**src/rtl/mips_mem_pkg.sv**
```systemverilog
// ---------------------------------------------------------------------------
// mips_mem_pkg
// Shared types and constants for the unified-memory requester of the
// multi-cycle MIPS core.
//   mau_state_e     : controller states (IDLE, ISSUE, WAIT, RESP)
//   src_e           : which requester owns the current access
//   DATA_REGION_BIT : address bit that separates instruction (0) from
//                     data (1) region, for the default 32-bit address
// ---------------------------------------------------------------------------
`timescale 1ns/1ps

package mips_mem_pkg;

  localparam int MAU_DATA_WIDTH  = 32;
  localparam int MAU_ADDR_WIDTH  = 32;
  localparam int DATA_REGION_BIT = MAU_ADDR_WIDTH - 1;

  typedef enum logic [1:0] {
    IDLE  = 2'd0,
    ISSUE = 2'd1,
    WAIT  = 2'd2,
    RESP  = 2'd3
  } mau_state_e;

  typedef enum logic {
    SRC_FETCH = 1'b0,
    SRC_DATA  = 1'b1
  } src_e;

endpackage

```
**src/rtl/mau_arbiter.sv**
```systemverilog
// ---------------------------------------------------------------------------
// mau_arbiter
// Two-requester round-robin grant between instruction fetch and load/store.
// Ports:
//   clk, rst_n  : clock, asynchronous active-low reset
//   fetch_req   : fetch request pending
//   data_req    : load/store request pending
//   take        : the controller accepts the current grant this cycle
//   grant_valid : at least one request pending
//   grant_data  : 1 = data port wins, 0 = fetch port wins
// ---------------------------------------------------------------------------
`timescale 1ns/1ps

module mau_arbiter
  import mips_mem_pkg::*;
(
  input  logic clk,
  input  logic rst_n,
  input  logic fetch_req,
  input  logic data_req,
  input  logic take,
  output logic grant_valid,
  output logic grant_data
);

  src_e last_grant;

  // On a tie the port that was not served last wins. last_grant resets to
  // SRC_FETCH so that the data port wins the first tie after reset.
  always_comb begin
    grant_valid = fetch_req | data_req;
    grant_data  = data_req;
    if (fetch_req && data_req) begin
      grant_data = (last_grant == SRC_FETCH);
    end
  end

  always_ff @(posedge clk or negedge rst_n) begin
    if (!rst_n) begin
      last_grant <= SRC_FETCH;
    end else if (take) begin
      last_grant <= grant_data ? SRC_DATA : SRC_FETCH;
    end
  end

endmodule

```
**src/rtl/mem_access_unit.sv**
```systemverilog
// ---------------------------------------------------------------------------
// mem_access_unit
// Requester-side controller for the unified instruction/data memory.
// Arbitrates fetch and load/store requests, drives one memory access at a
// time, waits out the memory read latency and acknowledges with a
// one-cycle pulse. Illegal data accesses are rejected without touching memory.
// Ports:
//   clk, rst_n                         : clock, async active-low reset
//   fetch_req/addr, fetch_ack/instr    : instruction fetch port
//   data_req/we/addr/wdata             : load/store request
//   data_ack/rdata/err                 : load/store response
//   mem_chip_sel/addr/wr_data/wr_en    : memory request (registered)
//   mem_rd_data                        : memory read data
//   busy                               : controller not idle
// ---------------------------------------------------------------------------
`timescale 1ns/1ps

module mem_access_unit
  import mips_mem_pkg::*;
#(
  parameter int DATA_WIDTH   = MAU_DATA_WIDTH,
  parameter int ADDR_WIDTH   = MAU_ADDR_WIDTH,
  parameter int READ_LATENCY = 1
) (
  input  logic                  clk,
  input  logic                  rst_n,
  input  logic                  fetch_req,
  input  logic [ADDR_WIDTH-1:0] fetch_addr,
  output logic                  fetch_ack,
  output logic [DATA_WIDTH-1:0] fetch_instr,
  input  logic                  data_req,
  input  logic                  data_we,
  input  logic [ADDR_WIDTH-1:0] data_addr,
  input  logic [DATA_WIDTH-1:0] data_wdata,
  output logic                  data_ack,
  output logic [DATA_WIDTH-1:0] data_rdata,
  output logic                  data_err,
  output logic                  mem_chip_sel,
  output logic [ADDR_WIDTH-1:0] mem_addr,
  output logic [DATA_WIDTH-1:0] mem_wr_data,
  output logic                  mem_wr_en,
  input  logic [DATA_WIDTH-1:0] mem_rd_data,
  output logic                  busy
);

  mau_state_e state, next_state;
  src_e       src;
  logic [1:0] lat_cnt;
  logic       grant_valid, grant_data, take, data_bad;

  assign take = (state == IDLE) && grant_valid;
  assign busy = (state != IDLE);

  // Stores must target the data region and every data access must be
  // word aligned; fetches are never checked.
  assign data_bad = (data_addr[1:0] != 2'b00) ||
                    (data_we && !data_addr[ADDR_WIDTH-1]);

  mau_arbiter u_arbiter (
    .clk         (clk),
    .rst_n       (rst_n),
    .fetch_req   (fetch_req),
    .data_req    (data_req),
    .take        (take),
    .grant_valid (grant_valid),
    .grant_data  (grant_data)
  );

  always_ff @(posedge clk or negedge rst_n) begin
    if (!rst_n) state <= IDLE;
    else        state <= next_state;
  end

  // A rejected data access skips the memory cycle and goes straight to RESP.
  // In ISSUE the registered write enable tells a store from a read.
  always_comb begin
    next_state = state;
    case (state)
      IDLE:  if (grant_valid) next_state = (grant_data && data_bad) ? RESP : ISSUE;
      ISSUE: next_state = mem_wr_en ? RESP : WAIT;
      WAIT:  if (lat_cnt == 2'd0) next_state = RESP;
      RESP:  next_state = IDLE;
      default: next_state = IDLE;
    endcase
  end

  // Datapath and registered outputs. The memory request registers double as
  // the captured request, so they are loaded at the grant edge and stay
  // stable through ISSUE and WAIT. Acks and data_err are single-cycle pulses.
  always_ff @(posedge clk or negedge rst_n) begin
    if (!rst_n) begin
      src          <= SRC_FETCH;
      lat_cnt      <= 2'd0;
      fetch_ack    <= 1'b0;
      fetch_instr  <= '0;
      data_ack     <= 1'b0;
      data_rdata   <= '0;
      data_err     <= 1'b0;
      mem_chip_sel <= 1'b0;
      mem_addr     <= '0;
      mem_wr_data  <= '0;
      mem_wr_en    <= 1'b0;
    end else begin
      fetch_ack <= 1'b0;
      data_ack  <= 1'b0;
      data_err  <= 1'b0;
      case (state)
        IDLE: begin
          if (grant_valid) begin
            src <= grant_data ? SRC_DATA : SRC_FETCH;
            if (grant_data) begin
              if (data_bad) begin
                data_ack <= 1'b1;
                data_err <= 1'b1;
              end else begin
                mem_chip_sel <= 1'b1;
                mem_addr     <= data_addr;
                mem_wr_en    <= data_we;
                mem_wr_data  <= data_wdata;
              end
            end else begin
              mem_chip_sel <= 1'b1;
              mem_addr     <= fetch_addr;
              mem_wr_en    <= 1'b0;
            end
          end
        end
        ISSUE: begin
          mem_wr_en <= 1'b0;
          if (mem_wr_en) begin
            mem_chip_sel <= 1'b0;
            data_ack     <= 1'b1;
          end else begin
            lat_cnt <= 2'(READ_LATENCY - 1);
          end
        end
        WAIT: begin
          if (lat_cnt == 2'd0) begin
            mem_chip_sel <= 1'b0;
            if (src == SRC_DATA) begin
              data_rdata <= mem_rd_data;
              data_ack   <= 1'b1;
            end else begin
              fetch_instr <= mem_rd_data;
              fetch_ack   <= 1'b1;
            end
          end else begin
            lat_cnt <= lat_cnt - 2'd1;
          end
        end
        default: ;
      endcase
    end
  end

endmodule

```
**config.mk**
```make
export PLATFORM = ihp-sg13g2
export DESIGN_NAME = mem_access_unit
export DESIGN_NICKNAME = d
export VERILOG_FILES = /design/src/rtl/mips_mem_pkg.sv /design/src/rtl/mau_arbiter.sv /design/src/rtl/mem_access_unit.sv
export SDC_FILE = /design/constraint.sdc
export NUM_CORES = 1
export LEC_CHECK = 0
export ABC_CLOCK_PERIOD_IN_PS = 1500
export BUFFER_PORTS_ARGS = -buffer_cell sg13g2_buf_2
export CAP_MARGIN = 20
export CELL_PAD_IN_SITES_DETAIL_PLACEMENT = 2
export CELL_PAD_IN_SITES_GLOBAL_PLACEMENT = 2
export CORE_ASPECT_RATIO = 1.5
export CORE_MARGIN = 20
export CORE_UTILIZATION = 30
export CTS_CLUSTER_SIZE = 5
export DETAILED_ROUTE_END_ITERATION = 12
export GPL_TIMING_DRIVEN = 0
export MAX_ROUTING_LAYER = Metal4
export PLACE_DENSITY_LB_ADDON = 0.1
export SLEW_MARGIN = 20
export SYNTH_ARGS = -nofsm -noshare
export SYNTH_HDL_FRONTEND = slang
export SYNTH_SLANG_ARGS = --single-unit
```
**constraint.sdc**
```tcl
create_clock -name clk -period 1.5 [get_ports clk]
set_input_delay 0.3 -clock clk [delete_from_list [all_inputs] [get_ports clk]]
set_output_delay 0.3 -clock clk [all_outputs]
set_load 0.02 [all_outputs]
```
**Yosys cells after proc, flatten, opt, wreduce, memory -nomap -nowiden**

Cells that the tools add are included.
Widths: inputs -> output; s select.

- Bits in read-only memories: 0
- Bits in latches: 0
- Memories kept: 0
- Bits in writable memories: 0
- Flip-flop bits (word level): 139
- Output and inout port bits: 134
- Input bits: 133
- Logic and storage cells: 83

- Reductions and logical operators: 22
- Bitwise logic cells: 4
- $lt $le $gt $ge: 0
- Muxes and demuxes: 33
- Div/mod/pow operators: 0
- Shift operators: 0
- $add $sub $neg: 1
- Equality and inequality tests: 10
- Multiply operators: 0

Operator list:

| cell | count |
|---|---|
| $mux 32 | 2 |
| $mux 1 | 21 |
| $reduce_and 3->1 | 5 |
| $ne 2x2->1 const B | 6 |
| $mux 2 | 5 |
| $pmux 2 s4 | 1 |
| $reduce_bool 2->1 | 4 |
| $pmux 1 s3 | 2 |
| $reduce_and 5->1 | 1 |
| $eq 2x2->1 const B | 2 |
| $logic_and 1x1->1 | 4 |
| $logic_not 2->1 | 2 |
| $pmux 2 s2 | 1 |
| $reduce_and 2->1 | 2 |
| $reduce_and 4->1 | 1 |
| $ne 3x3->1 const B | 1 |
| $not 1->1 | 3 |
| $reduce_bool 3->1 | 1 |
| $eq 2x1->1 const B | 1 |
| $pmux 1 s2 | 1 |
| $sub 2x1->2 const B | 1 |
| $logic_not 1->1 | 1 |
| $logic_or 1x1->1 | 1 |
| $or 1x1->1 | 1 |

**Logic depth before layout (Yosys ltp)**

Gate-level depths: netlist (run 1).

- Depth after elaboration: 7
- Gate-level depth with buffers: 9
- Mapped depth without buffers: 4

**Hierarchy**

Synthesis (run 1) repeated with hierarchy kept, for this count alone.

- Cells, all modules: 483
- Area total of the unflattened synthesis: 11006.8 µm²

Modules (own cells, without submodules):

| module | cells an instance | sequential area each (µm²) | area each (µm²) | times used |
|---|---|---|---|---|
| mem_access_unit | 476 | 6760.5 | 10905.1 | 1 |
| mau_arbiter | 7 | 49.0 | 101.6 | 1 |

**Least setup slack after synthesis (run 1)**

OpenSTA, ideal clock, no wires.

- Kind: register to register
- Start: reg state[0]
- End: reg mem_wr_data[10]
- Setup slack: 357 ps
- Buffers on the path: 3
- Stages on the path, launching flop included: 7
- Data arrival time: 1021 ps
- Setup time: 122 ps
- Data required time: 1378 ps
- Period minus slack after synthesis: 1143 ps
- Cells stage by stage: dfrbpq_1 -> buf_16 -> or2_1 -> buf_4 -> nor3_2 -> buf_8 -> mux2_1

- Cells in the longest elaborated chain, start to end: 2

Ends and longest elaborated chain:

| element | RTL line | RTL |
|---|---|---|
| start, declared | mem_access_unit.sv:46 | `mau_state_e state, next_state;` |
| start signal, assigned | mem_access_unit.sv:71 | `else state <= next_state;` |
| $logic_not 2->1 | mem_access_unit.sv:107 | `case (state)` |
| $reduce_and 4->1 (no line) | -- |  |
| end signal, assigned | mem_access_unit.sv:119 | `mem_wr_data <= data_wdata;` |
| end, declared | mem_access_unit.sv:40 | `output logic [DATA_WIDTH-1:0] mem_wr_data,` |

No other way between the ends.
A chain may end at the register's enable or synchronous reset.

**Final worst setup path (run 1)**

- Start: reg state[0]
- End: out busy

- Cells in the longest elaborated chain, start to end: 1

Ends and longest elaborated chain:

| element | RTL line | RTL |
|---|---|---|
| $reduce_bool 2->1 | mem_access_unit.sv:52 | `assign busy = (state != IDLE);` |
| end, declared | mem_access_unit.sv:43 | `output logic busy` |

No other way between the ends.

==> impl_metrics.json, run 1 <==
{
  "clock_sinks": 138,
  "die_y_um": 270,
  "synthTopCellsByArea": "dfrbpq_1, mux2_1, a21o_1",
  "power.switching_uw": 4540,
  "max_clock_freq_mhz": 713,
  "antenna_found_initial": 0,
  "start_kind": "flip-flop",
  "grt_max_degree": 17,
  "antenna_cells": 0,
  "power_frac_seq": 0.452,
  "drv_slew": 0,
  "cts_tree": "done",
  "status": "finished with violations",
  "start_util": 0.305,
  "dpl_cell_area_um2": 13400,
  "crit_arrival_ns": 1.10,
  "syn_avg_cell_area_um2": 24.3,
  "routed_wl_um": 30500,
  "grt_pass1_vias": 5239,
  "htreeDepth": 5,
  "fin_crit_ns": 1.40,
  "nNetsFinal": 942,
  "drc": 0,
  "synth_nets": 570,
  "cp_slowest_cell": "dfrbpq_1",
  "netlist_instances": 437,
  "drv_fanout": 1,
  "critPathTopFamily": "buffers and inverters",
  "drtIter0Drc": 132,
  "syn-cell-area_um2": 10600,
  "powerDensity_nw_per_um2": 1160,
  "cpMostUsedCell": "buf_2",
  "hold_viol_final": 0,
  "core_um2": 34700,
  "track_usage": 0.105,
  "ant_nets": 0,
  "fin_skew_ns": 0.00642,
  "gp_congestion": 0.738,
  "io_pins": 267,
  "grt.overflow.total": 0,
  "synth_common_cells": "dfrbpq_1, mux2_1, o21ai_1",
  "portBuffers": 265,
  "setup_violations": 0,
  "cts.reportedPaths.clkPinSlew_ns": 0.03,
  "worst_pin_slew_ns": 0.249,
  "taps": 0,
  "p_int_uw": 13000,
  "pre_cts_ws_ns": -0.266,
  "synth_top_area_share": 0.638,
  "cp.buffers_inverters": 4,
  "vias": 4603,
  "ys_types": 27,
  "period_share": 0.935,
  "die_w_um": 194,
  "max_stage_delay_ns": 0.21,
  "routed_via_density": 5.63,
  "grt_pass1_wl_um": 43500,
  "fin_area_um2": 15000,
  "drive_gt1_frac": 0.438,
  "yosysMostFrequentCell": "dfrbpq_1",
  "dp_hpwl_um": 24300,
  "setup_ws_ns": 0.0977,
  "swShare": 0.259,
  "multiInputGateArea_um2": 3190,
  "yosysSeqAreaShare": 0.638,
  "seq_area_um2": 6760,
  "synth_ff_type": "dfrbpq_1",
  "leakage_uw": 1.33,
  "cts.path.max_buffers": 3,
  "slew_headroom": 0.901,
  "worst-setup-path-type": "flip-flop to output port",
  "vdd_drop_max_uv": 10100,
  "clkLatencyLatePin_ns": 0.36,
  "yosysWarnings": 1,
  "clkPwrFrac": 0.260,
  "fillers": 2204,
  "combPwrFrac": 0.289,
  "root_buffer": "buf_8",
  "drv_cap": 0,
  "path_cells": "buf_16 -> buf_2 -> or2_1 -> buf_4 -> buf_2",
  "cts_buffers": 49,
  "min_path_type": "input pin to flip-flop",
  "cp.required_ns": 1.20,
  "yosysTopAreaCell": "dfrbpq_1",
  "ys_ff_latch": 138,
  "wl_per_cell_um": 37.4,
  "first_pass_iters": 4,
  "crit_path_max_fanout": 8,
  "endpoint_kind": "output port",
  "violations": "fanout limit",
  "die_area_um2": 52300,
  "area_growth_pct": 41.8,
  "num_rows": 60
}
routing by layer:
layer | routed length (µm) | vias up | global-route usage
Metal1 | - | 2401 | -
Metal4 | 218 | 0 | 0
Metal2 | 16400 | 2165 | 0.192
Metal3 | 13900 | 37 | 0.120
Metal5 | 0 | - | -
cell families (layout without fill, tap and decap cells):
kind of cell	count (synthesis)	in the layout	synth area share
multiplexers	97	97	0.166
flip-flops	138	138	0.638
AO/OA/AOI/OAI	101	101	0.103
AND/OR/NAND/NOR	34	34	0.0317
buffers and inverters	67	447	0.0618
cell usage in the layout, fill, tap and decap left out, types with 2 or more instances in the layout:
cell type and n:
a21o_1 31, a21oi_1 2, a22oi_1 32, and2_1 3
and3_1 3, buf_1 51, buf_16 17, buf_2 280
buf_4 14, buf_8 41, dfrbpq_1 138, inv_1 44
mux2_1 97, nand2_1 3, nand2_2 2, nand2b_1 4
nand3b_1 2, nor2_1 8, nor2b_1 2, nor3_2 2
o21ai_1 35
path summary, 6_finish.rpt:
check	startpoint	to	slack [ns]	depth (start not counted)
worst max-delay path	state[0]$_DFFE_PN0P_	busy	0.1	5
worst min-delay path	data_wdata[22]	mem_wr_data[22]$_DFFE_PN0P_	0.13	2
worst max register to register	src$_DFFE_PN0P_	mem_addr[25]$_DFFE_PN0P_	0.1	9
worst min register to register	mem_addr[31]$_DFFE_PN0P_	mem_addr[31]$_DFFE_PN0P_	0.29	2
max in group asynchronous	rst_n	mem_wr_data[20]$_DFFE_PN0P_	0.48	5
min in group asynchronous	rst_n	fetch_instr[17]$_DFFE_PN0P_	0.47	3
registers in the layout, indices dropped and copies added, names as in the netlist:
register	cells
data_ack	1
data_err	1
data_rdata	32
fetch_ack	1
fetch_instr	32
lat_cnt	2
mem_addr	32
mem_chip_sel	1
mem_wr_data	32
mem_wr_en	1
src	1
state	2
repair_timing:
| action | 4_1_cts | 5_1_grt |
|---|---|---|
| cloned | 0 | 0 |
| pin swaps | 2 | 1 |
| setup buffers | 2 | 4 |
| resized for setup | 12 | 6 |
| endpoints found under the setup margin | 88 | 52 |
| hold buffers | 0 | 0 |
layout make-up:
type / count / area share
clock buffers: 49 / 0.100
clock inverters: 10 / 0.00362
repair buffers: 321 / 0.191
flip-flops and latches: 138 / 0.450
plain buffers: 33 / 0.0316
multi-input cells: 232 / 0.212
inverters: 34 / 0.0123
per-stage QoR:
step	std cells	total power (µW)	hold slack, ns	setup TNS (ns)	util
final	817	17500	0.131	0	0.433
after CTS	811	17700	0.101	0	0.431
after detailed placement	750	13000	0.288	-13.40	0.385
after floorplan	437	10700	0.276	0	-
after global routing	817	18300	0.0982	-0.0162	0.433
after global placement	702	12800	0.285	-98.97	0.375
power groups by stage:
stage | clock network [µW] | logic (µW) | registers, µW
after global routing | 4810 | 5430 | 8030
after floorplan | 0 | 1970 | 8760
after CTS | 4640 | 5130 | 7930
final | 4550 | 5050 | 7900
after detailed placement | 0 | 5070 | 7940
after global placement | 0 | 4900 | 7890
Power figures use the tool's default switching activity.
==> inputs of run 2 (changes only) <==
Settings changed: ABC_CLOCK_PERIOD_IN_PS 1500 to 1600.
Clock period 1.5 ns to 1.6 ns, I/O delays scaled along.
==> run 2 against run 1 <==
The flow still finishes with violations (fanout limit); cell area is 0.42% lower; sequential cell count is the same; critical endpoint is now mem_addr[25]$_DFFE_PN0P_; clock skew hardly changed; hold slack better by 0.019 ns; via count is 0.52% lower; clock-buffer cell count unchanged; worst setup slack improved by 0.014 ns; first-iteration DRC count grew 17%; global-route usage about the same; sequential share of layout area is 0.19 points higher; non-clock buffer count is 4 lower.
==> impl_metrics.json, run 2 (synthesis gave the netlist of run 1 again) <==
{
  "first_pass_iters": 4,
  "taps": 0,
  "die_w_um": 194,
  "gp_congestion": 0.738,
  "r2r-end": "mem_addr[25]$_DFFE_PN0P_",
  "grt.overflow.total": 0,
  "vdd_drop_max_uv": 9510,
  "worst_pin_slew_ns": 0.248,
  "cts_buffers": 49,
  "status": "finished with violations",
  "crit_path_max_fanout": 8,
  "leakage_uw": 1.34,
  "wl_metal2_um": 16500,
  "grt_pass1_vias": 5229,
  "cp_slowest_cell": "nand4_1",
  "route.metal3.wl_um": 13900,
  "vias": 4579,
  "hold_viol_final": 0,
  "reg2reg_depth": 9,
  "layout_common_cells": "buf_2, dfrbpq_1, mux2_1, buf_1, inv_1",
  "area_growth_pct": 41.2,
  "die_y_um": 270,
  "min_path_type": "input pin to flip-flop",
  "drc": 0,
  "drtIter0Drc": 154,
  "fin_skew_ns": 0.00657,
  "antenna_cells": 0,
  "final_common_cell": "buf_2",
  "cp.required_ns": 1.83,
  "start_kind": "flip-flop",
  "drv_cap": 0,
  "grt_pass1_wl_um": 43600,
  "ant_nets": 0,
  "fillers": 2205,
  "nNetsFinal": 938,
  "routed_via_density": 5.63,
  "drv_slew": 0,
  "power_uw": 16400,
  "cts.path.max_buffers": 3,
  "dp_hpwl_um": 24300,
  "routed_wl_um": 30600,
  "grt_max_degree": 17,
  "seq_area_um2": 6760,
  "cts_tree": "done",
  "core_um2": 34700,
  "portBuffers": 265,
  "num_rows": 60,
  "fin_area_um2": 15000,
  "die_area_um2": 52300,
  "track_usage": 0.105,
  "worst-setup-path-type": "flip-flop to flip-flop",
  "cts.reportedPaths.clkPinSlew_ns": 0.03,
  "htreeDepth": 5,
  "crit_arrival_ns": 1.72,
  "powerDensity_nw_per_um2": 1090,
  "clock_sinks": 138,
  "io_pins": 267,
  "root_buffer": "buf_8",
  "start_util": 0.305,
  "clkLatencyLatePin_ns": 0.36,
  "drv_fanout": 1,
  "metal4_length_um": 194,
  "endpoint_kind": "flip-flop",
  "fin_crit_ns": 1.49,
  "wl_per_cell_um": 37.6,
  "max_clock_freq_mhz": 672,
  "setup_violations": 0,
  "critPathLaunch": "src$_DFFE_PN0P_",
  "multiInputGateArea_um2": 3190,
  "period_share": 0.930,
  "max_stage_delay_ns": 0.22,
  "r2r-start": "src$_DFFE_PN0P_",
  "crit_end": "mem_addr[25]$_DFFE_PN0P_",
  "r2r_slack_ns": 0.11,
  "path_cells": "buf_4 -> nand2_2 -> nand4_1 -> buf_2 -> buf_1 -> buf_2 -> buf_1 -> o21ai_1 -> a22oi_1",
  "dpl_cell_area_um2": 13400,
  "rsz0062_at_grt": "false",
  "slew_headroom": 0.901,
  "antenna_found_initial": 0,
  "violations": "fanout limit",
  "drive_gt1_frac": 0.435
}
==> run 2: per-stage QoR <==
stage / std cells / util / setup WS [ns] / hold WS [ns] / setup TNS (ns)
6_report: 813 / 0.431 / 0.112 / 0.150 / 0
5_1_grt: 813 / 0.431 / 0.0151 / 0.118 / 0
2_1_floorplan: 437 / - / 0.457 / 0.276 / 0
3_5_place_dp: 750 / 0.385 / -0.166 / 0.288 / -5.71
4_1_cts: 811 / 0.431 / 0.00324 / 0.121 / 0
3_3_place_gp: 702 / 0.375 / -0.721 / 0.285 / -87.93
==> run 2: area by class of cell <==
type / count / share of cell area
buffer: 33 / 0.0314
clock buffer: 49 / 0.100
clock inverter: 10 / 0.00363
inverter: 34 / 0.0124
multi-input combinational: 232 / 0.213
sequential: 138 / 0.451
timing repair buffer: 317 / 0.188
==> run 2: timing repair <==
item | CTS | global route
setup buffers | 2 | 0
hold buffers | 0 | 0
gates resized for setup | 3 | 6
pin swaps | 1 | 0
endpoints found under the setup margin | 40 | 52
==> run 2: power breakdown <==
| group | switching, µW | total [µW] | internal [µW] |
|---|---|---|---|
| clock | 1280 | 4260 | 2980 |
| combinational | 2440 | 4710 | 2270 |
| sequential | 539 | 7410 | 6870 |
==> run 2: worst min path at each step <==
stage	from	to	slack [ns]	cells after the start
global route	data_wdata[16]	mem_wr_data[16]$_DFFE_PN0P_	0.12	2
finish	data_wdata[22]	mem_wr_data[22]$_DFFE_PN0P_	0.15	2
global placement	mem_addr[18]$_DFFE_PN0P_	mem_addr[18]$_DFFE_PN0P_	0.28	2
CTS	data_wdata[22]	mem_wr_data[22]$_DFFE_PN0P_	0.12	2
floorplan	lat_cnt[0]$_DFFE_PN0P_	lat_cnt[0]$_DFFE_PN0P_	0.28	2
detailed placement	mem_addr[31]$_DFFE_PN0P_	mem_addr[31]$_DFFE_PN0P_	0.29	2
==> run 2: critical path, delay by kind of cell, from the launching register on <==
| family | cells | cell delay (ns) |
|---|---|---|
| buf+inv | 5 | 0.68 |
| simple gates | 2 | 0.29 |
| flops | 1 | 0.16 |
| compound gates | 2 | 0.22 |
==> run 2: per-layer routing <==
metal / share of wire / track usage
Metal3: 0.45 / 0.120
Metal5: 0 / -
Metal4: 0.0063 / 0
Metal2: 0.54 / 0.193
==> inputs of run 3 (changes only) <==
Settings changed: ABC_CLOCK_PERIOD_IN_PS 1600 to unset, BUFFER_PORTS_ARGS -buffer_cell sg13g2_buf_2 to unset, DONT_BUFFER_PORTS set to 1.
==> run 3 against run 2 <==
The flow still finishes with violations (fanout limit); fmax decreased by 1.5%; largest power group unchanged; cell count decreased by 36%; critical path type unchanged; highest routed layer unchanged; non-clock buffer count decreased by 290; core utilization decreased by 7.5 points.
==> impl_metrics.json, run 3 (synthesis gave the netlist of run 1 again) <==
{
  "r2r-start": "state[0]$_DFFE_PN0P_",
  "fin_util": 0.357,
  "crit_arrival_ns": 1.76,
  "path_cells": "buf_16 -> buf_2 -> nor3_2 -> nor2b_1 -> buf_2 -> buf_8 -> buf_1 -> mux2_1",
  "cp.buffers_inverters": 5,
  "setup_violations": 0,
  "area_growth_pct": 16.8,
  "taps": 0,
  "cpMostUsedCell": "buf_2",
  "portBuffers": 0,
  "core_um2": 34700,
  "drv_cap": 0,
  "cp_slowest_cell": "buf_1",
  "wl_metal2_um": 13600,
  "metal4_length_um": 183,
  "rsz0062_at_grt": "false",
  "clock_sinks": 138,
  "violations": "fanout limit",
  "cts_buffers": 49,
  "track_usage": 0.0920,
  "die_y_um": 270,
  "num_rows": 60,
  "worst-setup-path-type": "flip-flop to flip-flop",
  "max_clock_freq_mhz": 662,
  "root_buffer": "buf_8",
  "die_area_um2": 52300,
  "die_w_um": 194,
  "drc": 0,
  "drv_fanout": 1,
  "seq_area_um2": 6760,
  "status": "finished with violations",
  "fillers": 2191,
  "leakage_uw": 1.49,
  "grt_pass1_vias": 4095,
  "route.metal3.wl_um": 12500,
  "ant_nets": 0,
  "fin_crit_ns": 1.51,
  "htreeDepth": 5,
  "min_path_type": "input pin to asynchronous set/reset pin",
  "cts.path.max_buffers": 3,
  "wl_per_cell_um": 50.3,
  "powerDensity_nw_per_um2": 1220,
  "fin_skew_ns": 0.0173,
  "critPathTopFamily": "buffers and inverters",
  "reg2reg_depth": 8,
  "layout_common_cells": "dfrbpq_1, mux2_1, inv_1, buf_8, o21ai_1",
  "drv_slew": 0,
  "max_stage_delay_ns": 0.22,
  "fin_cells": 523,
  "r2r-end": "fetch_instr[6]$_DFFE_PN0P_",
  "antenna_found_initial": 0,
  "start_util": 0.305,
  "clkLatencyLatePin_ns": 0.38,
  "routed_wl_um": 26300,
  "drive_gt1_frac": 0.168,
  "nNetsFinal": 648,
  "grt_max_degree": 139,
  "cts.reportedPaths.clkPinSlew_ns": 0.03,
  "start_kind": "flip-flop",
  "endpoint_kind": "flip-flop",
  "hold_viol_final": 0,
  "placedCellCount": 460,
  "dp_hpwl_um": 20400,
  "period_share": 0.944,
  "crit_path_max_fanout": 8,
  "cts_tree": "done",
  "vias": 3623,
  "drtIter0Drc": 150,
  "worst_pin_slew_ns": 0.250,
  "first_pass_iters": 4,
  "antenna_cells": 0,
  "grt.overflow.total": 0,
  "slew_headroom": 0.900,
  "grt_pass1_wl_um": 37200,
  "vdd_drop_max_uv": 7780,
  "routed_via_density": 6.93,
  "cp.required_ns": 1.85,
  "multiInputGateArea_um2": 3190,
  "r2r_slack_ns": 0.09,
  "final_common_cell": "dfrbpq_1",
  "io_pins": 267,
  "gp_congestion": 0.744
}
-- run 3: area by class of cell --
type                            count  share of cell area
Sequential cell                   138               0.546
Multi-Input combinational cell    232               0.257
Inverter                           34              0.0149
Clock buffer                       49               0.121
Timing Repair Buffer               27              0.0183
Buffer                             33              0.0379
Clock inverter                     10             0.00439
-- run 3: what timing repair did --
item | 4_1_cts | 5_1_grt
endpoints found under the setup margin | 57 | 58
gates cloned | 0 | 0
hold buffers | 0 | 0
gates resized for setup | 5 | 3
pin swaps | 1 | 0
setup buffers | 2 | 0
hold endpoints to repair | 0 | 0
-- run 3: worst reg2reg max path, delay by kind of cell (launching register included) --
family,cells,stage delay [ns]
DFF,1,0.20
muxes,1,0.22
and+or+nand+nor,2,0.30
buffers and inverters,5,0.67
-- run 3: per-layer routing --
metal / vias up / part of all wire / GRT usage
Metal1: 1814 / - / -
Metal2: 1782 / 0.52 / 0.163
Metal3: 27 / 0.47 / 0.109
Metal4: 0 / 0.0070 / 0.000168
Metal5: - / 0 / -
-- run 3: worst max path at each step --
stage	from	to	slack, ns	depth (start not counted)
global route	state[0]$_DFFE_PN0P_	fetch_instr[6]$_DFFE_PN0P_	0.002	8
global placement	data_req	mem_wr_data[18]$_DFFE_PN0P_	0.16	5
CTS	state[0]$_DFFE_PN0P_	mem_addr[18]$_DFFE_PN0P_	0.00003	11
floorplan	state[0]$_DFFE_PN0P_	mem_wr_data[10]$_DFFE_PN0P_	0.46	6
detailed placement	state[0]$_DFFE_PN0P_	mem_wr_data[17]$_DFFE_PN0P_	-0.19	8
finish	state[0]$_DFFE_PN0P_	fetch_instr[6]$_DFFE_PN0P_	0.09	8
-- run 3: through the flow --
stage | power [µW] | setup slack (ns) | setup TNS [ns] | hold slack, ns | area, µm²
after floorplan | 10100 | 0.457 | 0 | 0.276 | 10600
after global placement | 10900 | 0.162 | 0 | 0.296 | 10600
after detailed placement | 11000 | -0.192 | -6.46 | 0.303 | 10800
after CTS | 15300 | 0.0000329 | 0 | 0.0433 | 12400
after global routing | 15800 | 0.00218 | 0 | 0.00557 | 12400
final | 15100 | 0.0896 | 0 | 0.0575 | 12400
-- run 3: power breakdown --
part	switching, µW	internal [µW]	total, µW
registers	1730	6890	8620
logic	880	1400	2280
clock network	1250	2980	4230
total	3860	11300	15100
